$ cat src/rtl/decode_pkg.sv
// Shared definitions for the decode stage: op indices, opcode patterns and
// the opcode-to-one-hot mapping.
package decode_pkg;

  localparam int NUM_OPS   = 12;
  localparam int OP_BR     = 0;
  localparam int OP_BRZ    = 1;
  localparam int OP_ADDI   = 2;
  localparam int OP_SUBI   = 3;
  localparam int OP_SR0    = 4;
  localparam int OP_SRH0   = 5;
  localparam int OP_CLR    = 6;
  localparam int OP_MOV    = 7;
  localparam int OP_MOVA   = 8;
  localparam int OP_MOVR   = 9;
  localparam int OP_MOVRHS = 10;
  localparam int OP_PAUSE  = 11;

  // 3-bit prefixes (opcode bits [5:3])
  localparam logic [2:0] OPC3_BR     = 3'b100;
  localparam logic [2:0] OPC3_BRZ    = 3'b101;
  localparam logic [2:0] OPC3_ADDI   = 3'b000;
  localparam logic [2:0] OPC3_SUBI   = 3'b001;
  // 4-bit prefixes (opcode bits [5:2])
  localparam logic [3:0] OPC4_SR0    = 4'b0100;
  localparam logic [3:0] OPC4_SRH0   = 4'b0101;
  localparam logic [3:0] OPC4_MOV    = 4'b0111;
  // full 6-bit opcodes
  localparam logic [5:0] OPC6_CLR    = 6'b011000;
  localparam logic [5:0] OPC6_MOVA   = 6'b110000;
  localparam logic [5:0] OPC6_MOVR   = 6'b110001;
  localparam logic [5:0] OPC6_MOVRHS = 6'b110010;
  localparam logic [5:0] OPC6_PAUSE  = 6'b111111;

  // One-hot op for a 6-bit opcode; all-zero means the encoding is illegal.
  // The prefix groups are disjoint, so chain order does not matter.
  function automatic logic [NUM_OPS-1:0] decode_op(input logic [5:0] opc);
    logic [NUM_OPS-1:0] op;
    op = {NUM_OPS{1'b0}};
    if (opc[5:3] == OPC3_BR)          op[OP_BR]     = 1'b1;
    else if (opc[5:3] == OPC3_BRZ)    op[OP_BRZ]    = 1'b1;
    else if (opc[5:3] == OPC3_ADDI)   op[OP_ADDI]   = 1'b1;
    else if (opc[5:3] == OPC3_SUBI)   op[OP_SUBI]   = 1'b1;
    else if (opc[5:2] == OPC4_SR0)    op[OP_SR0]    = 1'b1;
    else if (opc[5:2] == OPC4_SRH0)   op[OP_SRH0]   = 1'b1;
    else if (opc[5:2] == OPC4_MOV)    op[OP_MOV]    = 1'b1;
    else if (opc == OPC6_CLR)         op[OP_CLR]    = 1'b1;
    else if (opc == OPC6_MOVA)        op[OP_MOVA]   = 1'b1;
    else if (opc == OPC6_MOVR)        op[OP_MOVR]   = 1'b1;
    else if (opc == OPC6_MOVRHS)      op[OP_MOVRHS] = 1'b1;
    else if (opc == OPC6_PAUSE)       op[OP_PAUSE]  = 1'b1;
    else                              op = {NUM_OPS{1'b0}};
    return op;
  endfunction

endpackage

$ cat src/rtl/decode_fields.sv
// Combinational decoder: instruction word to one-hot op, illegal flag and
// operand fields. Fields not used by the decoded op are zero.
module decode_fields
  import decode_pkg::*;
#(
  parameter int IW    = 8,
  parameter int REG_W = 2
) (
  input  logic [IW-1:0]      instr,
  output logic [NUM_OPS-1:0] op,
  output logic               illegal,
  output logic [REG_W-1:0]   rd,
  output logic [REG_W-1:0]   rs,
  output logic [IW-4:0]      imm
);

  logic [5:0] opc_s;
  assign opc_s = instr[IW-1 -: 6];

  // Decode op and extract the operand fields that belong to it.
  always_comb begin
    op      = decode_op(opc_s);
    illegal = (op == {NUM_OPS{1'b0}});
    rd      = {REG_W{1'b0}};
    rs      = {REG_W{1'b0}};
    imm     = {(IW-3){1'b0}};
    if (op[OP_BR] || op[OP_BRZ]) begin
      imm = instr[IW-4:0];
    end else if (op[OP_ADDI] || op[OP_SUBI]) begin
      rd  = instr[IW-4 -: REG_W];
      imm = {{REG_W{1'b0}}, instr[IW-4-REG_W:0]};
    end else if (op[OP_SR0] || op[OP_SRH0]) begin
      imm = {1'b0, instr[IW-5:0]};
    end else if (op[OP_MOV]) begin
      rd = instr[IW-5 -: REG_W];
      rs = instr[REG_W-1:0];
    end else if (op[OP_CLR] || op[OP_MOVA] || op[OP_MOVR] || op[OP_MOVRHS]) begin
      rd = instr[REG_W-1:0];
    end else begin
      rd  = {REG_W{1'b0}};
      rs  = {REG_W{1'b0}};
      imm = {(IW-3){1'b0}};
    end
  end

endmodule

$ cat src/rtl/decode_stage.sv
// Registered decode stage between fetch and execute: one-entry output
// register with valid/ready on both sides, post-pause stall and flush.
module decode_stage
  import decode_pkg::*;
#(
  parameter int IW           = 8,
  parameter int REG_W        = 2,
  parameter int PAUSE_CYCLES = 16
) (
  input  logic               clk,
  input  logic               reset,
  input  logic               flush,
  input  logic               in_valid,
  output logic               in_ready,
  input  logic [IW-1:0]      instr,
  output logic               out_valid,
  input  logic               out_ready,
  output logic [NUM_OPS-1:0] op,
  output logic               illegal,
  output logic [REG_W-1:0]   rd,
  output logic [REG_W-1:0]   rs,
  output logic [IW-4:0]      imm,
  output logic               pausing
);

  localparam int CW = (PAUSE_CYCLES < 1) ? 1 : $clog2(PAUSE_CYCLES + 1);
  localparam logic [CW-1:0] CNT_LOAD = CW'(PAUSE_CYCLES);
  localparam logic [CW-1:0] CNT_ONE  = CW'(1'b1);
  localparam logic [CW-1:0] CNT_ZERO = {CW{1'b0}};

  logic [NUM_OPS-1:0] dec_op_s;
  logic               dec_illegal_s;
  logic [REG_W-1:0]   dec_rd_s;
  logic [REG_W-1:0]   dec_rs_s;
  logic [IW-4:0]      dec_imm_s;

  logic               out_valid_r;
  logic [NUM_OPS-1:0] op_r;
  logic               illegal_r;
  logic [REG_W-1:0]   rd_r;
  logic [REG_W-1:0]   rs_r;
  logic [IW-4:0]      imm_r;
  logic [CW-1:0]      pause_cnt_r;
  logic [CW-1:0]      pause_cnt_next_s;
  logic               pausing_r;

  logic               in_ready_s;
  logic               accept_s;
  logic               consume_s;

  decode_fields #(.IW(IW), .REG_W(REG_W)) u_fields (
    .instr   (instr),
    .op      (dec_op_s),
    .illegal (dec_illegal_s),
    .rd      (dec_rd_s),
    .rs      (dec_rs_s),
    .imm     (dec_imm_s)
  );

  // A held pause and a running stall both keep fetch out; flush blocks the take.
  assign in_ready_s = !flush && (pause_cnt_r == CNT_ZERO)
                    && !(out_valid_r && op_r[OP_PAUSE])
                    && (!out_valid_r || out_ready);
  assign accept_s   = in_valid && in_ready_s;
  assign consume_s  = out_valid_r && out_ready;

  // Next stall count: flush clears it, consuming a pause loads it, else count down.
  always_comb begin
    pause_cnt_next_s = pause_cnt_r;
    if (flush) begin
      pause_cnt_next_s = CNT_ZERO;
    end else if (consume_s && op_r[OP_PAUSE]) begin
      pause_cnt_next_s = CNT_LOAD;
    end else if (pause_cnt_r != CNT_ZERO) begin
      pause_cnt_next_s = pause_cnt_r - CNT_ONE;
    end else begin
      pause_cnt_next_s = CNT_ZERO;
    end
  end

  // Stall counter and its registered nonzero flag.
  always_ff @(posedge clk) begin
    if (reset) begin
      pause_cnt_r <= CNT_ZERO;
      pausing_r   <= 1'b0;
    end else begin
      pause_cnt_r <= pause_cnt_next_s;
      pausing_r   <= (pause_cnt_next_s != CNT_ZERO);
    end
  end

  // Output register: load on accept, drop on consume, killed by flush.
  always_ff @(posedge clk) begin
    if (reset) begin
      out_valid_r <= 1'b0;
      op_r        <= {NUM_OPS{1'b0}};
      illegal_r   <= 1'b0;
      rd_r        <= {REG_W{1'b0}};
      rs_r        <= {REG_W{1'b0}};
      imm_r       <= {(IW-3){1'b0}};
    end else if (flush) begin
      out_valid_r <= 1'b0;
    end else if (accept_s) begin
      out_valid_r <= 1'b1;
      op_r        <= dec_op_s;
      illegal_r   <= dec_illegal_s;
      rd_r        <= dec_rd_s;
      rs_r        <= dec_rs_s;
      imm_r       <= dec_imm_s;
    end else if (consume_s) begin
      out_valid_r <= 1'b0;
    end else begin
      out_valid_r <= out_valid_r;
    end
  end

  assign in_ready  = in_ready_s;
  assign out_valid = out_valid_r;
  assign op        = op_r;
  assign illegal   = illegal_r;
  assign rd        = rd_r;
  assign rs        = rs_r;
  assign imm       = imm_r;
  assign pausing   = pausing_r;

endmodule

$ cat config.mk
export PLATFORM = asap7
export DESIGN_NAME = decode_stage
export DESIGN_NICKNAME = d
export VERILOG_FILES = /design/src/rtl/decode_pkg.sv /design/src/rtl/decode_fields.sv /design/src/rtl/decode_stage.sv
export SDC_FILE = /design/constraint.sdc
export NUM_CORES = 1
export LEC_CHECK = 0
export ABC_AREA = 0
export BUFFER_PORTS_ARGS = -buffer_cell BUFx2_ASAP7_75t_R
export CAP_MARGIN = 5
export CELL_PAD_IN_SITES_DETAIL_PLACEMENT = 0
export CELL_PAD_IN_SITES_GLOBAL_PLACEMENT = 1
export CORE_MARGIN = 1.5
export CORE_UTILIZATION = 45
export CORNER = TC
export CTS_CLUSTER_DIAMETER = 20
export DETAILED_ROUTE_END_ITERATION = 8
export PLACE_DENSITY_LB_ADDON = 0.1
export SYNTH_ARGS = -nofsm -noshare
export SYNTH_HDL_FRONTEND = slang
export SYNTH_SLANG_ARGS = --single-unit
$ cat constraint.sdc
# times in ps, capacitances in fF
create_clock -name clk -period 780 [get_ports clk]
set_input_delay 39 -clock clk [delete_from_list [all_inputs] [get_ports clk]]
set_output_delay 39 -clock clk [all_outputs]
set_load 10 [all_outputs]
==> out/qor.log, run 1 <==
INFO  synthesis      syn-cell-area=22.2um2
INFO  min_path       hold_path.class=input pin to register
INFO  synthesis      synth.net_count=201
INFO  floorplan      placement_rows=25
INFO  clock_network  num_cts_buffers=5
INFO  worst_setup_path worst_setup_path_end_kind=register
INFO  clock_network  root_buffer_master=BUFx2_ASAP7_75t_R
INFO  place          buffer_ports.inserted=37
INFO  synthesis      synthArstFlopShare=0%
INFO  floorplan      initial_utilization=47.2%
INFO  global_routing m2_usage=12.4%
INFO  sta            postLayoutSetupSlackWorst=438ps
INFO  sta            post-route-period-util=43.8%
INFO  synthesis      synth.yosys.seq_area_share=38.1%
INFO  power          max-vdd-ir-drop=928uV
INFO  route          detail_route.drc_violations=0
INFO  finish         final_design_area_no_fill=26.2um2
INFO  synthesis      synth.lib_cells_used.distinct=24
INFO  worst_setup_path timing.reg2reg.setup_slack=438ps
INFO  worst_setup_path criticalPathCategory=register to register
INFO  global_routing grt_util_m3=9.37%
INFO  synthesis      post_synth.cell_area_avg=0.118um2
INFO  min_path       hold_path.startpoint=reset
INFO  global_routing grt_start_max_net_pins=42
INFO  worst_setup_path cp.arrival=380ps
INFO  clock_network  tritoncts=done
INFO  sta            maxClockFrequency=2930MHz
INFO  finish         n_antenna_cell=0
INFO  synthesis      top_cells_by_area_synth=DFFHQNx1_ASAP7_75t_R (38%), OA21x2_ASAP7_75t_R (14%), NOR2x1_ASAP7_75t_R (10%)
INFO  route          drt_first_iter_violations=44
INFO  route          totalWireLength=435um
INFO  global_routing grt_pass1_vias=1537
INFO  synthesis      synthCells=188
INFO  synthesis      yosys_most_used_dff=DFFHQNx1_ASAP7_75t_R
INFO  run_status     status=finished clean
INFO  place          place.gp.congestion=0.541
INFO  global_routing gr-usage-m4=3.04%
INFO  global_routing grt_remaining_overflow=0
INFO  worst_setup_path critical_path.max_fanout=41
INFO  clock_network  clock-sinks=29
INFO  finish         share_of_layout_cells_above_drive_strength_1=40.7%
INFO  sta            timing.final.setup_violations=0
INFO  route          routed_via_density=6.05
INFO  global_routing grtUsageTotal=5.41%
INFO  sta            setup-tns-final=0ps
INFO  worst_setup_path worstReg2RegEnd=illegal$_SDFFE_PP0P_
INFO  sta            worst_rel_slew_slack=40.5%
INFO  sta            hold_slack_final=16.4ps
INFO  sta            worst_slew_pin_slew=190ps
INFO  clock_network  insertion_delay=49ps
INFO  sta            timing.final.max_slew_violations=0
INFO  route          vias=1639
INFO  worst_setup_path crit_required=818ps
INFO  route          detail_route.first_pass.iterations=3
INFO  power          static-leakage-power=24.6nW
INFO  power          power.density_cell_area=3720nW/um2
INFO  sta            report.final.hold_viol_count=0
INFO  floorplan      design.core.area=47.0um2
INFO  clock_network  cts_post_setup_buffers_inserted=0
INFO  global_routing gr-max-usage-layer=M2
INFO  route          m3RoutedLength=191um
INFO  clock_network  clk_pin_slew_worst_paths=28ps
INFO  floorplan      floorplan.die.width=10.0um
INFO  route          antenna_violating_nets_post_route=0
INFO  job            max-cap-violations=0
INFO  min_path       hold_depth=3
INFO  finish         layout.nets=233
INFO  floorplan      design.die.area=100um2
INFO  route          post_drt_wl_per_cell=1.61um
INFO  sta            rsz0062_at_grt=no
INFO  floorplan      die_y=10.0um
INFO  synthesis      yosysWarnings=1
INFO  place          detailed_place.area=25.4um2
INFO  place          dp.final_hpwl=330um
INFO  floorplan      num_io_pins=38
INFO  worst_setup_path reg2regPathDepth=4
INFO  route          drt_m2_wl=176um
INFO  route          routed-wl-m4=50um
INFO  clock_network  cts_hold_buffers=0
INFO  sta            post-route-min-period=342ps
INFO  global_routing grt_first_pass_wirelength=710um
INFO  clock_network  clock_tree.htree_level_count=2
INFO  synthesis      share_of_the_synthesized_area_in_the_top_cell_type=38.1%
INFO  finish         area_growth_syn_to_layout=17.9%
INFO  finish         layout_common_cells=BUFx2_ASAP7_75t_R (42), INVx1_ASAP7_75t_R (35), OA21x2_ASAP7_75t_R (30)
INFO  synthesis      synth_seq_cells=29
INFO  sta            clock_skew=3.44ps
INFO  min_path       worst_hold_path.endpoint=out_valid$_SDFFE_PP0P_
INFO  clock_network  maximum_clock_insertion_buffer_count=2
INFO  synthesis      netlist.top_cell.by_area=DFFHQNx1_ASAP7_75t_R
INFO  clock_network  cts_resized=0
INFO  worst_setup_path critical_path.startpoint_type=register
INFO  worst_setup_path worstReg2RegStart=pause_cnt_r[0]$_SDFF_PP0_
INFO  place          post-place-ws=445ps
INFO  finish         most_frequent_standard_cell_in_the_layout_excluding_fill_and_tap_cells=BUFx2_ASAP7_75t_R
-- cells by family after synthesis --
| kind of cell | synth area share (%) |
|---|---|
| AOI/OAI and AO/OA | 19.6 |
| DFF | 38.1 |
| and+or+nand+nor | 30.2 |
| xor gates and xnor gates | 0.723 |
| buffers and inverters | 11.4 |
-- report_power, final --
group	internal, mW	total, mW	switching, mW
clock	0.0165	0.0318	0.0153
sequential	0.0455	0.0464	0.000919
combinational	0.00637	0.0190	0.0127
-- critical path, stage by stage (launching register included) --
cell                  delay, ps
DFFHQNx1_ASAP7_75t_R         78
AND5x2_ASAP7_75t_R           48
AND4x2_ASAP7_75t_R          106
AND5x2_ASAP7_75t_R           60
OA21x2_ASAP7_75t_R           22
-- cell type report --
cell class / count / area, um2
tap: 50 / 1.46
inverter: 35 / 1.53
sequential: 29 / 8.46
timing repair buffer: 37 / 2.70
clock buffer: 8 / 0.802
fill: 273 / 20.9
multi-input combinational: 112 / 11.2
-- flip-flops by register name, summed over array words and instances (netlist names) --
register,cells
illegal,1
op,12
imm,5
rd,2
pausing,1
pause_cnt_r,5
rs,2
out_valid,1
-- metal layers --
metal,share of wire [%],vias up
M1,-,673
M2,40,845
M3,44,97
M4,11,24
M5,3.9,0
M6,0,0
M7,0,-
-- cell usage after synthesis (2+ instances only) --
cell type and n:
AO21x1_ASAP7_75t_R 4, AND4x1_ASAP7_75t_R 7, NOR2x1_ASAP7_75t_R 26, OA21x2_ASAP7_75t_R 30, OR3x1_ASAP7_75t_R 2, NAND2x1_ASAP7_75t_R 3, AND3x1_ASAP7_75t_R 16, AND5x2_ASAP7_75t_R 2
BUFx3_ASAP7_75t_R 3, INVx1_ASAP7_75t_R 35, OAI21x1_ASAP7_75t_R 3, OR2x2_ASAP7_75t_R 2, OA211x2_ASAP7_75t_R 2, BUFx2_ASAP7_75t_R 8, AOI21x1_ASAP7_75t_R 2, DFFHQNx1_ASAP7_75t_R 29
AND2x2_ASAP7_75t_R 7
-- worst max path at each step --
stage / start / end / slack (ps) / cells after the start
4_1_cts: pause_cnt_r[0]$_SDFF_PP0_ / illegal$_SDFFE_PP0P_ / 445 / 4
5_1_grt: pause_cnt_r[0]$_SDFF_PP0_ / illegal$_SDFFE_PP0P_ / 431 / 4
2_1_floorplan: pause_cnt_r[0]$_SDFF_PP0_ / illegal$_SDFFE_PP0P_ / 525 / 5
3_3_place_gp: pause_cnt_r[0]$_SDFF_PP0_ / illegal$_SDFFE_PP0P_ / 450 / 4
3_5_place_dp: pause_cnt_r[0]$_SDFF_PP0_ / illegal$_SDFFE_PP0P_ / 445 / 4
6_report: pause_cnt_r[0]$_SDFF_PP0_ / illegal$_SDFFE_PP0P_ / 438 / 4
-- per-stage QoR --
stage	util (%)	total power, mW	cells
5_1_grt	55.6	0.100	271
3_5_place_dp	53.9	0.0675	263
4_1_cts	55.6	0.0977	271
2_1_floorplan	-	0.0649	188
3_3_place_gp	53.9	0.0672	263
6_report	55.6	0.0973	271
No activity file was read; power rests on OpenSTA's default activity.
==> run 2: changes to the inputs <==
--- a/config.mk
+++ b/config.mk
@@ -11,7 +11,7 @@
 export CELL_PAD_IN_SITES_DETAIL_PLACEMENT = 0
 export CELL_PAD_IN_SITES_GLOBAL_PLACEMENT = 1
 export CORE_MARGIN = 1.5
-export CORE_UTILIZATION = 45
+export CORE_UTILIZATION = 42
 export CORNER = TC
 export CTS_CLUSTER_DIAMETER = 20
 export DETAILED_ROUTE_END_ITERATION = 8
==> constraint.sdc (replaced) <==
# times in ps, capacitances in fF
create_clock -name clk -period 320 [get_ports clk]
set_input_delay 16 -clock clk [delete_from_list [all_inputs] [get_ports clk]]
set_output_delay 16 -clock clk [all_outputs]
set_load 10 [all_outputs]
==> out/qor.log, run 2 (synthesis gave the netlist of run 1 again) <==
INFO  global_routing grt_pass1_vias=1497 [-2.6%]
INFO  clock_network  maximum_clock_insertion_buffer_count=2 [unchanged]
INFO  worst_setup_path worstReg2RegStart=pause_cnt_r[1]$_SDFF_PP0_
INFO  power          clockPowerShare=27.6% [-5.1 points]
INFO  finish         final_design_area_no_fill=26.4um2 [+0.89%]
INFO  sta            postLayoutSetupSlackWorst=29.5ps [-409 ps]
INFO  sta            post-route-min-period=291ps [-51.4 ps]
INFO  finish         layout.filler_cells=297 [+8.8%]
INFO  min_path       hold_path.class=input pin to register
INFO  route          routed-wl-m4=48um [-4.0%]
INFO  finish         area_growth_syn_to_layout=18.9%
INFO  finish         share_of_layout_cells_above_drive_strength_1=41.5% [+0.79 points]
INFO  sta            setup-tns-final=0ps [unchanged]
INFO  worst_setup_path critical-path-top-delay-family=simple AND/OR/NAND/NOR gates
INFO  worst_setup_path critical_path.cell_chain=AND5x2 > AND4x2 > BUFx10 > AND5x2 > OA21x2
INFO  clock_network  tritoncts=done
INFO  sta            worst_slew_pin_slew=160ps [-30.5 ps]
INFO  worst_setup_path number_of_buffer_and_inverter_instances_along_the_worst_setup_path=1 [+1]
INFO  floorplan      floorplan.die.width=10.3um [+2.5%]
INFO  route          post_drt_wl_per_cell=1.58um [-1.4%]
INFO  floorplan      design.core.area=50.8um2 [+8.0%]
INFO  worst_setup_path crit_required=357ps [-460 ps]
INFO  global_routing grt_remaining_overflow=0 [unchanged]
INFO  worst_setup_path critical_path.max_fanout=41 [unchanged]
INFO  floorplan      design.die.area=105um2 [+5.0%]
INFO  sta            maxClockFrequency=3440MHz [+18%]
INFO  power          total_power=0.222mW [+130%]
INFO  sta            post-route-period-util=90.8% [+47 points]
INFO  worst_setup_path critical_path.startpoint_type=register
INFO  finish         largest_reg_flops=12 [unchanged]
INFO  sta            worst_rel_slew_slack=50.0% [+9.5 points]
INFO  power          p_comb_share=21.5% [+1.9 points]
INFO  worst_setup_path critical_path_slowest_stage_cell=DFFHQNx1_ASAP7_75t_R
INFO  global_routing grt_start_max_net_pins=42 [unchanged]
INFO  power          net-switching-power=0.0696mW [+140%]
INFO  finish         n_antenna_cell=0 [unchanged]
INFO  finish         layout.nets=237 [+1.7%]
INFO  route          totalWireLength=437um [+0.46%]
INFO  power          static-leakage-power=24.9nW [+0.93%]
INFO  clock_network  cts_resized=0 [unchanged]
INFO  floorplan      die_y=10.3um [+2.5%]
INFO  worst_setup_path cp.arrival=328ps [-52 ps]
INFO  clock_network  insertion_delay=50ps [about the same]
INFO  worst_setup_path critical-path-top-cell-by-count=AND5x2_ASAP7_75t_R
INFO  floorplan      initial_utilization=43.7% [-3.5 points]
INFO  job            max-cap-violations=0 [unchanged]
INFO  worst_setup_path worstSetupStartpoint=pause_cnt_r[1]$_SDFF_PP0_
INFO  sta            timing.final.max_slew_violations=0 [unchanged]
INFO  place          dp.final_hpwl=321um [-2.6%]
INFO  place          detailed_place.area=25.6um2 [+1.0%]
INFO  power          swShare=31.3% [+1.6 points]
INFO  route          antenna_violating_nets_post_route=0 [unchanged]
INFO  sta            hold_slack_final=4.44ps [-11.9 ps]
INFO  place          post-place-ws=41.5ps [-403 ps]
INFO  route          drt_first_iter_violations=64 [+45%]
INFO  worst_setup_path worst_setup_path_end_kind=register
INFO  power          p_seq_share=50.9% [+3.2 points]
INFO  clock_network  root_buffer_master=BUFx2_ASAP7_75t_R
INFO  sta            rsz0062_at_grt=no
INFO  global_routing grtUsageTotal=5.13% [-0.28 points]
INFO  sta            report.final.hold_viol_count=0 [unchanged]
INFO  sta            timing.final.setup_violations=0 [unchanged]
INFO  route          detail_route.drc_violations=0 [unchanged]
INFO  place          buffer_ports.inserted=37 [unchanged]
INFO  route          m3RoutedLength=175um [-8.4%]
INFO  run_status     status=finished clean
INFO  clock_network  num_cts_buffers=5 [unchanged]
INFO  power          max-vdd-ir-drop=1490uV [+60%]
INFO  sta            clock_skew=3.93ps [+0.485 ps]
INFO  finish         finalNonFillerCells=276 [+1.8%]
INFO  finish         most_frequent_standard_cell_in_the_layout_excluding_fill_and_tap_cells=BUFx2_ASAP7_75t_R
INFO  floorplan      placement_rows=26 [+4.0%]
INFO  route          drt_m2_wl=196um [+11%]
INFO  floorplan      num_io_pins=38 [unchanged]
INFO  global_routing grt_first_pass_wirelength=717um [+0.99%]
INFO  worst_setup_path criticalPathCategory=register to register
INFO  clock_network  clock-sinks=29 [unchanged]
INFO  finish         layout_common_cells=BUFx2_ASAP7_75t_R (46), INVx1_ASAP7_75t_R (35), OA21x2_ASAP7_75t_R (30)
INFO  power          power.density_cell_area=8420nW/um2 [+130%]
INFO  worst_setup_path slowest_delay=75ps [-31 ps]
INFO  clock_network  clock_tree.htree_level_count=2 [unchanged]
INFO  route          vias=1608 [-1.9%]
INFO  finish         post-route-util=52.0% [-3.7 points]
INFO  route          detail_route.first_pass.iterations=2 [-1]
INFO  place          dp.cells=266 [+1.1%]
INFO  clock_network  clk_pin_slew_worst_paths=27ps [about the same]
INFO  power          internal_power=0.153mW [+120%]
INFO  route          routed_via_density=5.83 [-3.7%]
INFO  min_path       hold_path.startpoint=instr[0]
INFO  place          place.gp.congestion=0.529 [-2.2%]
-- run 2: changes by cell type in the layout (fill, tap and decap cells not counted) --
cell	before	now
BUFx4f_ASAP7_75t_R	2	1
BUFx2_ASAP7_75t_R	42	46
-- run 2: layout make-up --
| cell class | instances | area (um2) | share of cell area [%] |
|---|---|---|---|
| clock buffers | 7 | 0.554 | 2.10 |
| inverters | 35 | 1.53 | 5.80 |
| repair buffers | 41 | 3.12 | 11.8 |
| well taps | 52 | 1.52 | 5.75 |
| flip-flops and latches | 29 | 8.46 | 32.0 |
| multi-input cells | 112 | 11.2 | 42.5 |
-- run 2: timing repair --
action	CTS	global route
setup buffers	0	0
hold endpoints to repair	2	0
hold buffers	3	0
-- run 2: power groups by stage --
stage	logic, mW	registers [mW]	clock network (mW)
6_report	0.0478	0.113	0.0612
5_1_grt	0.0498	0.113	0.0651
4_1_cts	0.0481	0.113	0.0611
3_5_place_dp	0.0474	0.118	0
3_3_place_gp	0.0471	0.118	0
2_1_floorplan	0.0404	0.118	0
-- run 2: path summary, 6_finish.rpt --
check | to | slack (ps) | depth (start not counted)
worst max-delay path | illegal$_SDFFE_PP0P_ | 29 | 5
worst min-delay path | rs[0]$_SDFFE_PP0P_ | 4 | 3
worst max register to register | illegal$_SDFFE_PP0P_ | 29 | 5
worst min register to register | op[10]$_SDFFE_PP0P_ | 77 | 2
-- run 2: tightest hold or removal path: stages --
cell and delay (ps):
BUFx2_ASAP7_75t_R 17, AND3x1_ASAP7_75t_R 15, OA21x2_ASAP7_75t_R 22
-- run 2: per-layer routing --
layer,up-vias,track usage (%),part of all wire [%]
M1,680,-,-
M2,813,12.2,45
M3,93,8.05,40
M4,22,3.20,11
M5,0,1.96,3.9
M6,0,0,0
M7,-,0,0
==> run 3: changes to the inputs <==
--- a/config.mk
+++ b/config.mk
@@ -5,17 +5,17 @@
 export SDC_FILE = /design/constraint.sdc
 export NUM_CORES = 1
 export LEC_CHECK = 0
-export ABC_AREA = 0
+export ABC_AREA = 1
 export BUFFER_PORTS_ARGS = -buffer_cell BUFx2_ASAP7_75t_R
 export CAP_MARGIN = 5
 export CELL_PAD_IN_SITES_DETAIL_PLACEMENT = 0
 export CELL_PAD_IN_SITES_GLOBAL_PLACEMENT = 1
 export CORE_MARGIN = 1.5
-export CORE_UTILIZATION = 42
+export CORE_UTILIZATION = 43
 export CORNER = TC
 export CTS_CLUSTER_DIAMETER = 20
 export DETAILED_ROUTE_END_ITERATION = 8
-export PLACE_DENSITY_LB_ADDON = 0.1
+export PLACE_DENSITY_LB_ADDON = 0.08
 export SYNTH_ARGS = -nofsm -noshare
 export SYNTH_HDL_FRONTEND = slang
 export SYNTH_SLANG_ARGS = --single-unit
==> out/qor.log, run 3 <==
INFO  clock_network  tritoncts=done
INFO  synthesis      yosys.cell_count.top_type=INVx1_ASAP7_75t_R
INFO  route          detail_route.first_pass.iterations=2 [unchanged]
INFO  clock_network  cts_post_setup_buffers_inserted=0 [unchanged]
INFO  place          post-place-ws=47.9ps [+6.35 ps]
INFO  route          routed_via_density=5.64 [-3.2%]
INFO  synthesis      synth.yosys.seq_area_share=33.4% [-4.7 points]
INFO  sta            report.final.hold_viol_count=0 [unchanged]
INFO  sta            worst_slew_pin_slew=89.8ps [-70.1 ps]
INFO  synthesis      ys_top_cells_by_count=INVx1_ASAP7_75t_R (36), DFFHQNx1_ASAP7_75t_R (29), AO21x1_ASAP7_75t_R (25)
INFO  synthesis      yosys_most_used_dff=DFFHQNx1_ASAP7_75t_R
INFO  sta            clock_skew=3.36ps [-0.565 ps]
INFO  clock_network  root_buffer_master=BUFx2_ASAP7_75t_R
INFO  place          buffer_ports.inserted=37 [unchanged]
INFO  sta            timing.final.max_slew_violations=0 [unchanged]
INFO  floorplan      initial_utilization=45.5% [+1.9 points]
INFO  synthesis      synthCells=212 [+13%]
INFO  sta            rsz0062_at_grt=no
INFO  worst_setup_path critical_path.max_fanout=15 [-63%]
INFO  finish         area_growth_syn_to_layout=17.7%
INFO  synthesis      synthArstFlopShare=0% [unchanged]
INFO  synthesis      synth.net_count=225 [+12%]
INFO  finish         most_frequent_standard_cell_in_the_layout_excluding_fill_and_tap_cells=BUFx2_ASAP7_75t_R
INFO  global_routing grt_pass1_vias=1759 [+18%]
INFO  route          post_drt_wl_per_cell=1.47um [-6.9%]
INFO  power          power.density_cell_area=7830nW/um2 [-7.0%]
INFO  synthesis      synth.lib_cells_used.distinct=25 [+4.2%]
INFO  worst_setup_path critical_path.startpoint_type=register
INFO  worst_setup_path crit_required=304ps [-53 ps]
INFO  clock_network  cts_resized=0 [unchanged]
INFO  worst_setup_path worstReg2RegEnd=out_valid$_SDFFE_PP0P_
INFO  synthesis      top_cells_by_area_synth=DFFHQNx1_ASAP7_75t_R (33%), AOI21x1_ASAP7_75t_R (8.8%), AO21x1_ASAP7_75t_R (8.7%)
INFO  sta            postLayoutSetupSlackWorst=24.9ps [-4.56 ps]
INFO  place          detailed_place.area=28.8um2 [+13%]
INFO  sta            worst_rel_slew_slack=71.9% [+22 points]
INFO  floorplan      placement_rows=27 [+3.8%]
INFO  clock_network  clk_pin_slew_worst_paths=27ps [about the same]
INFO  floorplan      num_io_pins=38 [unchanged]
INFO  power          max-vdd-ir-drop=1730uV [+17%]
INFO  finish         layout.nets=269 [+14%]
INFO  route          drt_first_iter_violations=43 [-33%]
INFO  clock_network  num_cts_buffers=5 [unchanged]
INFO  synthesis      yosysWarnings=1 [unchanged]
INFO  clock_network  clock_tree.htree_level_count=2 [unchanged]
INFO  synthesis      netlist.top_cell.by_area=DFFHQNx1_ASAP7_75t_R
INFO  worst_setup_path reg2regPathDepth=7 [+2]
INFO  global_routing grt_first_pass_wirelength=781um [+8.9%]
INFO  finish         final_design_area_no_fill=29.8um2 [+13%]
INFO  worst_setup_path worstSetupStartpoint=pause_cnt_r[0]$_SDFF_PP0_
INFO  sta            post-route-min-period=295ps [+4.56 ps]
INFO  worst_setup_path worst_setup_path_end_kind=primary output
INFO  job            max-cap-violations=0 [unchanged]
INFO  sta            post-route-period-util=92.2% [+1.4 points]
INFO  floorplan      die_y=10.7um [+3.9%]
INFO  worst_setup_path timing.critical_path.to=in_ready
INFO  global_routing grt_start_max_net_pins=19 [-55%]
INFO  floorplan      design.die.area=114um2 [+7.9%]
INFO  synthesis      syn-cell-area=25.3um2 [+14%]
INFO  worst_setup_path cp.arrival=279ps [-49 ps]
INFO  power          static-leakage-power=25.3nW [+1.9%]
INFO  synthesis      synth_seq_cells=29 [unchanged]
INFO  worst_setup_path criticalPathCategory=register to primary output
INFO  clock_network  insertion_delay=49ps [about the same]
INFO  finish         layout.filler_cells=323 [+8.8%]
INFO  finish         largest_reg_flops=12 [unchanged]
INFO  worst_setup_path worstReg2RegStart=pause_cnt_r[0]$_SDFF_PP0_
INFO  route          totalWireLength=457um [+4.6%]
INFO  floorplan      floorplan.die.width=10.7um [+3.9%]
INFO  sta            maxClockFrequency=3390MHz [-1.5%]
INFO  finish         n_antenna_cell=0 [unchanged]
INFO  clock_network  clock-sinks=29 [unchanged]
INFO  route          detail_route.drc_violations=0 [unchanged]
INFO  global_routing grtUsageTotal=5.37% [+0.25 points]
INFO  global_routing grt_remaining_overflow=0 [unchanged]
INFO  sta            timing.final.setup_violations=0 [unchanged]
INFO  route          antenna_violating_nets_post_route=0 [unchanged]
INFO  place          place.gp.congestion=0.520 [-1.7%]
INFO  synthesis      post_synth.cell_area_avg=0.119um2 [+1.0%]
INFO  finish         share_of_layout_cells_above_drive_strength_1=31.3% [-10 points]
INFO  floorplan      design.core.area=55.5um2 [+9.3%]
INFO  run_status     status=finished clean
INFO  place          dp.final_hpwl=354um [+10%]
INFO  min_path       hold_path.class=input pin to register
INFO  clock_network  maximum_clock_insertion_buffer_count=2 [unchanged]
INFO  sta            setup-tns-final=0ps [unchanged]
INFO  finish         layout_common_cells=BUFx2_ASAP7_75t_R (48), INVx1_ASAP7_75t_R (36), DFFHQNx1_ASAP7_75t_R (29)
INFO  sta            hold_slack_final=3.89ps [-0.550 ps]
INFO  worst_setup_path timing.reg2reg.setup_slack=33ps [+4 ps]
INFO  route          vias=1749 [+8.8%]
INFO  synthesis      share_of_the_synthesized_area_in_the_top_cell_type=33.4% [-4.7 points]
run 3: cell types whose count changed in the layout (fill, tap and decap cells not counted), moves of 3 or more:
cell / previous run / this run
AND2x2_ASAP7_75t_R: 7 / 10
AND3x1_ASAP7_75t_R: 16 / 9
AND4x1_ASAP7_75t_R: 7 / 0
AO21x1_ASAP7_75t_R: 4 / 25
AOI21x1_ASAP7_75t_R: 2 / 19
BUFx3_ASAP7_75t_R: 0 / 3
NAND2x1_ASAP7_75t_R: 3 / 17
NAND3x1_ASAP7_75t_R: 0 / 3
NOR2x2_ASAP7_75t_R: 0 / 8
OA21x2_ASAP7_75t_R: 30 / 3
OAI21x1_ASAP7_75t_R: 3 / 6
OR3x1_ASAP7_75t_R: 2 / 5
run 3: where the power goes:
part | switching, mW | internal [mW]
registers | 0.00153 | 0.111
logic | 0.0417 | 0.0181
clock network | 0.0356 | 0.0246
total | 0.0788 | 0.154
run 3: cells by family (layout without fill, tap and decap cells):
| kind of cell | count (synthesis) | after routing | share of synthesized area, % |
|---|---|---|---|
| simple gates | 81 | 81 | 32.6 |
| compound gates | 54 | 54 | 22.1 |
| buf+inv | 46 | 90 | 10.6 |
| flops | 29 | 29 | 33.4 |
| xor+xnor | 2 | 2 | 1.27 |
run 3: layer usage:
layer	global-route usage, %	vias to the layer above	routed length, um
M7	0	-	0
M6	0	0	0
M4	2.44	25	33
M1	-	750	-
M2	11.5	913	187
M5	2.07	0	18
M3	10.3	61	218
run 3: how the worst min path moves through the flow:
stage	slack, ps	start	cells after the start	to
2_1_floorplan	18	instr[0]	2	rd[0]$_SDFFE_PP0P_
3_3_place_gp	45	instr[0]	3	rd[0]$_SDFFE_PP0P_
3_5_place_dp	44	instr[0]	3	rd[0]$_SDFFE_PP0P_
4_1_cts	3	instr[1]	4	rd[1]$_SDFFE_PP0P_
5_1_grt	2	instr[1]	4	rd[1]$_SDFFE_PP0P_
6_report	4	instr[1]	4	rd[1]$_SDFFE_PP0P_
run 3: what timing repair did:
action / 4_1_cts / 5_1_grt
hold buffers: 5 / 0
endpoints found under the setup margin: 0 / 0
hold endpoints to repair: 10 / 0
run 3: metrics by stage:
stage / cells / utilization [%] / power (mW)
CTS: 310 / 53.6 / 0.235
global placement: 298 / 52.0 / 0.177
global route: 310 / 53.6 / 0.241
detailed placement: 298 / 52.0 / 0.177
floorplan: 212 / - / 0.167
finish: 310 / 53.6 / 0.233
run 3: worst max-delay path, cell delays in order, from the launching register on:
cell                  delay (ps)
DFFHQNx1_ASAP7_75t_R          68
NAND2x2_ASAP7_75t_R           27
NOR2x2_ASAP7_75t_R            23
NAND2x2_ASAP7_75t_R           25
NOR2x2_ASAP7_75t_R            33
BUFx2_ASAP7_75t_R             49
run 3: cell type report:
class,count,area [um2],area share [%]
clock buffer,7,0.554,1.86
multi-input combinational,137,14.1,47.5
tap,54,1.57,5.29
sequential,29,8.46,28.4
inverter,38,1.71,5.73
timing repair buffer,45,3.32,11.2
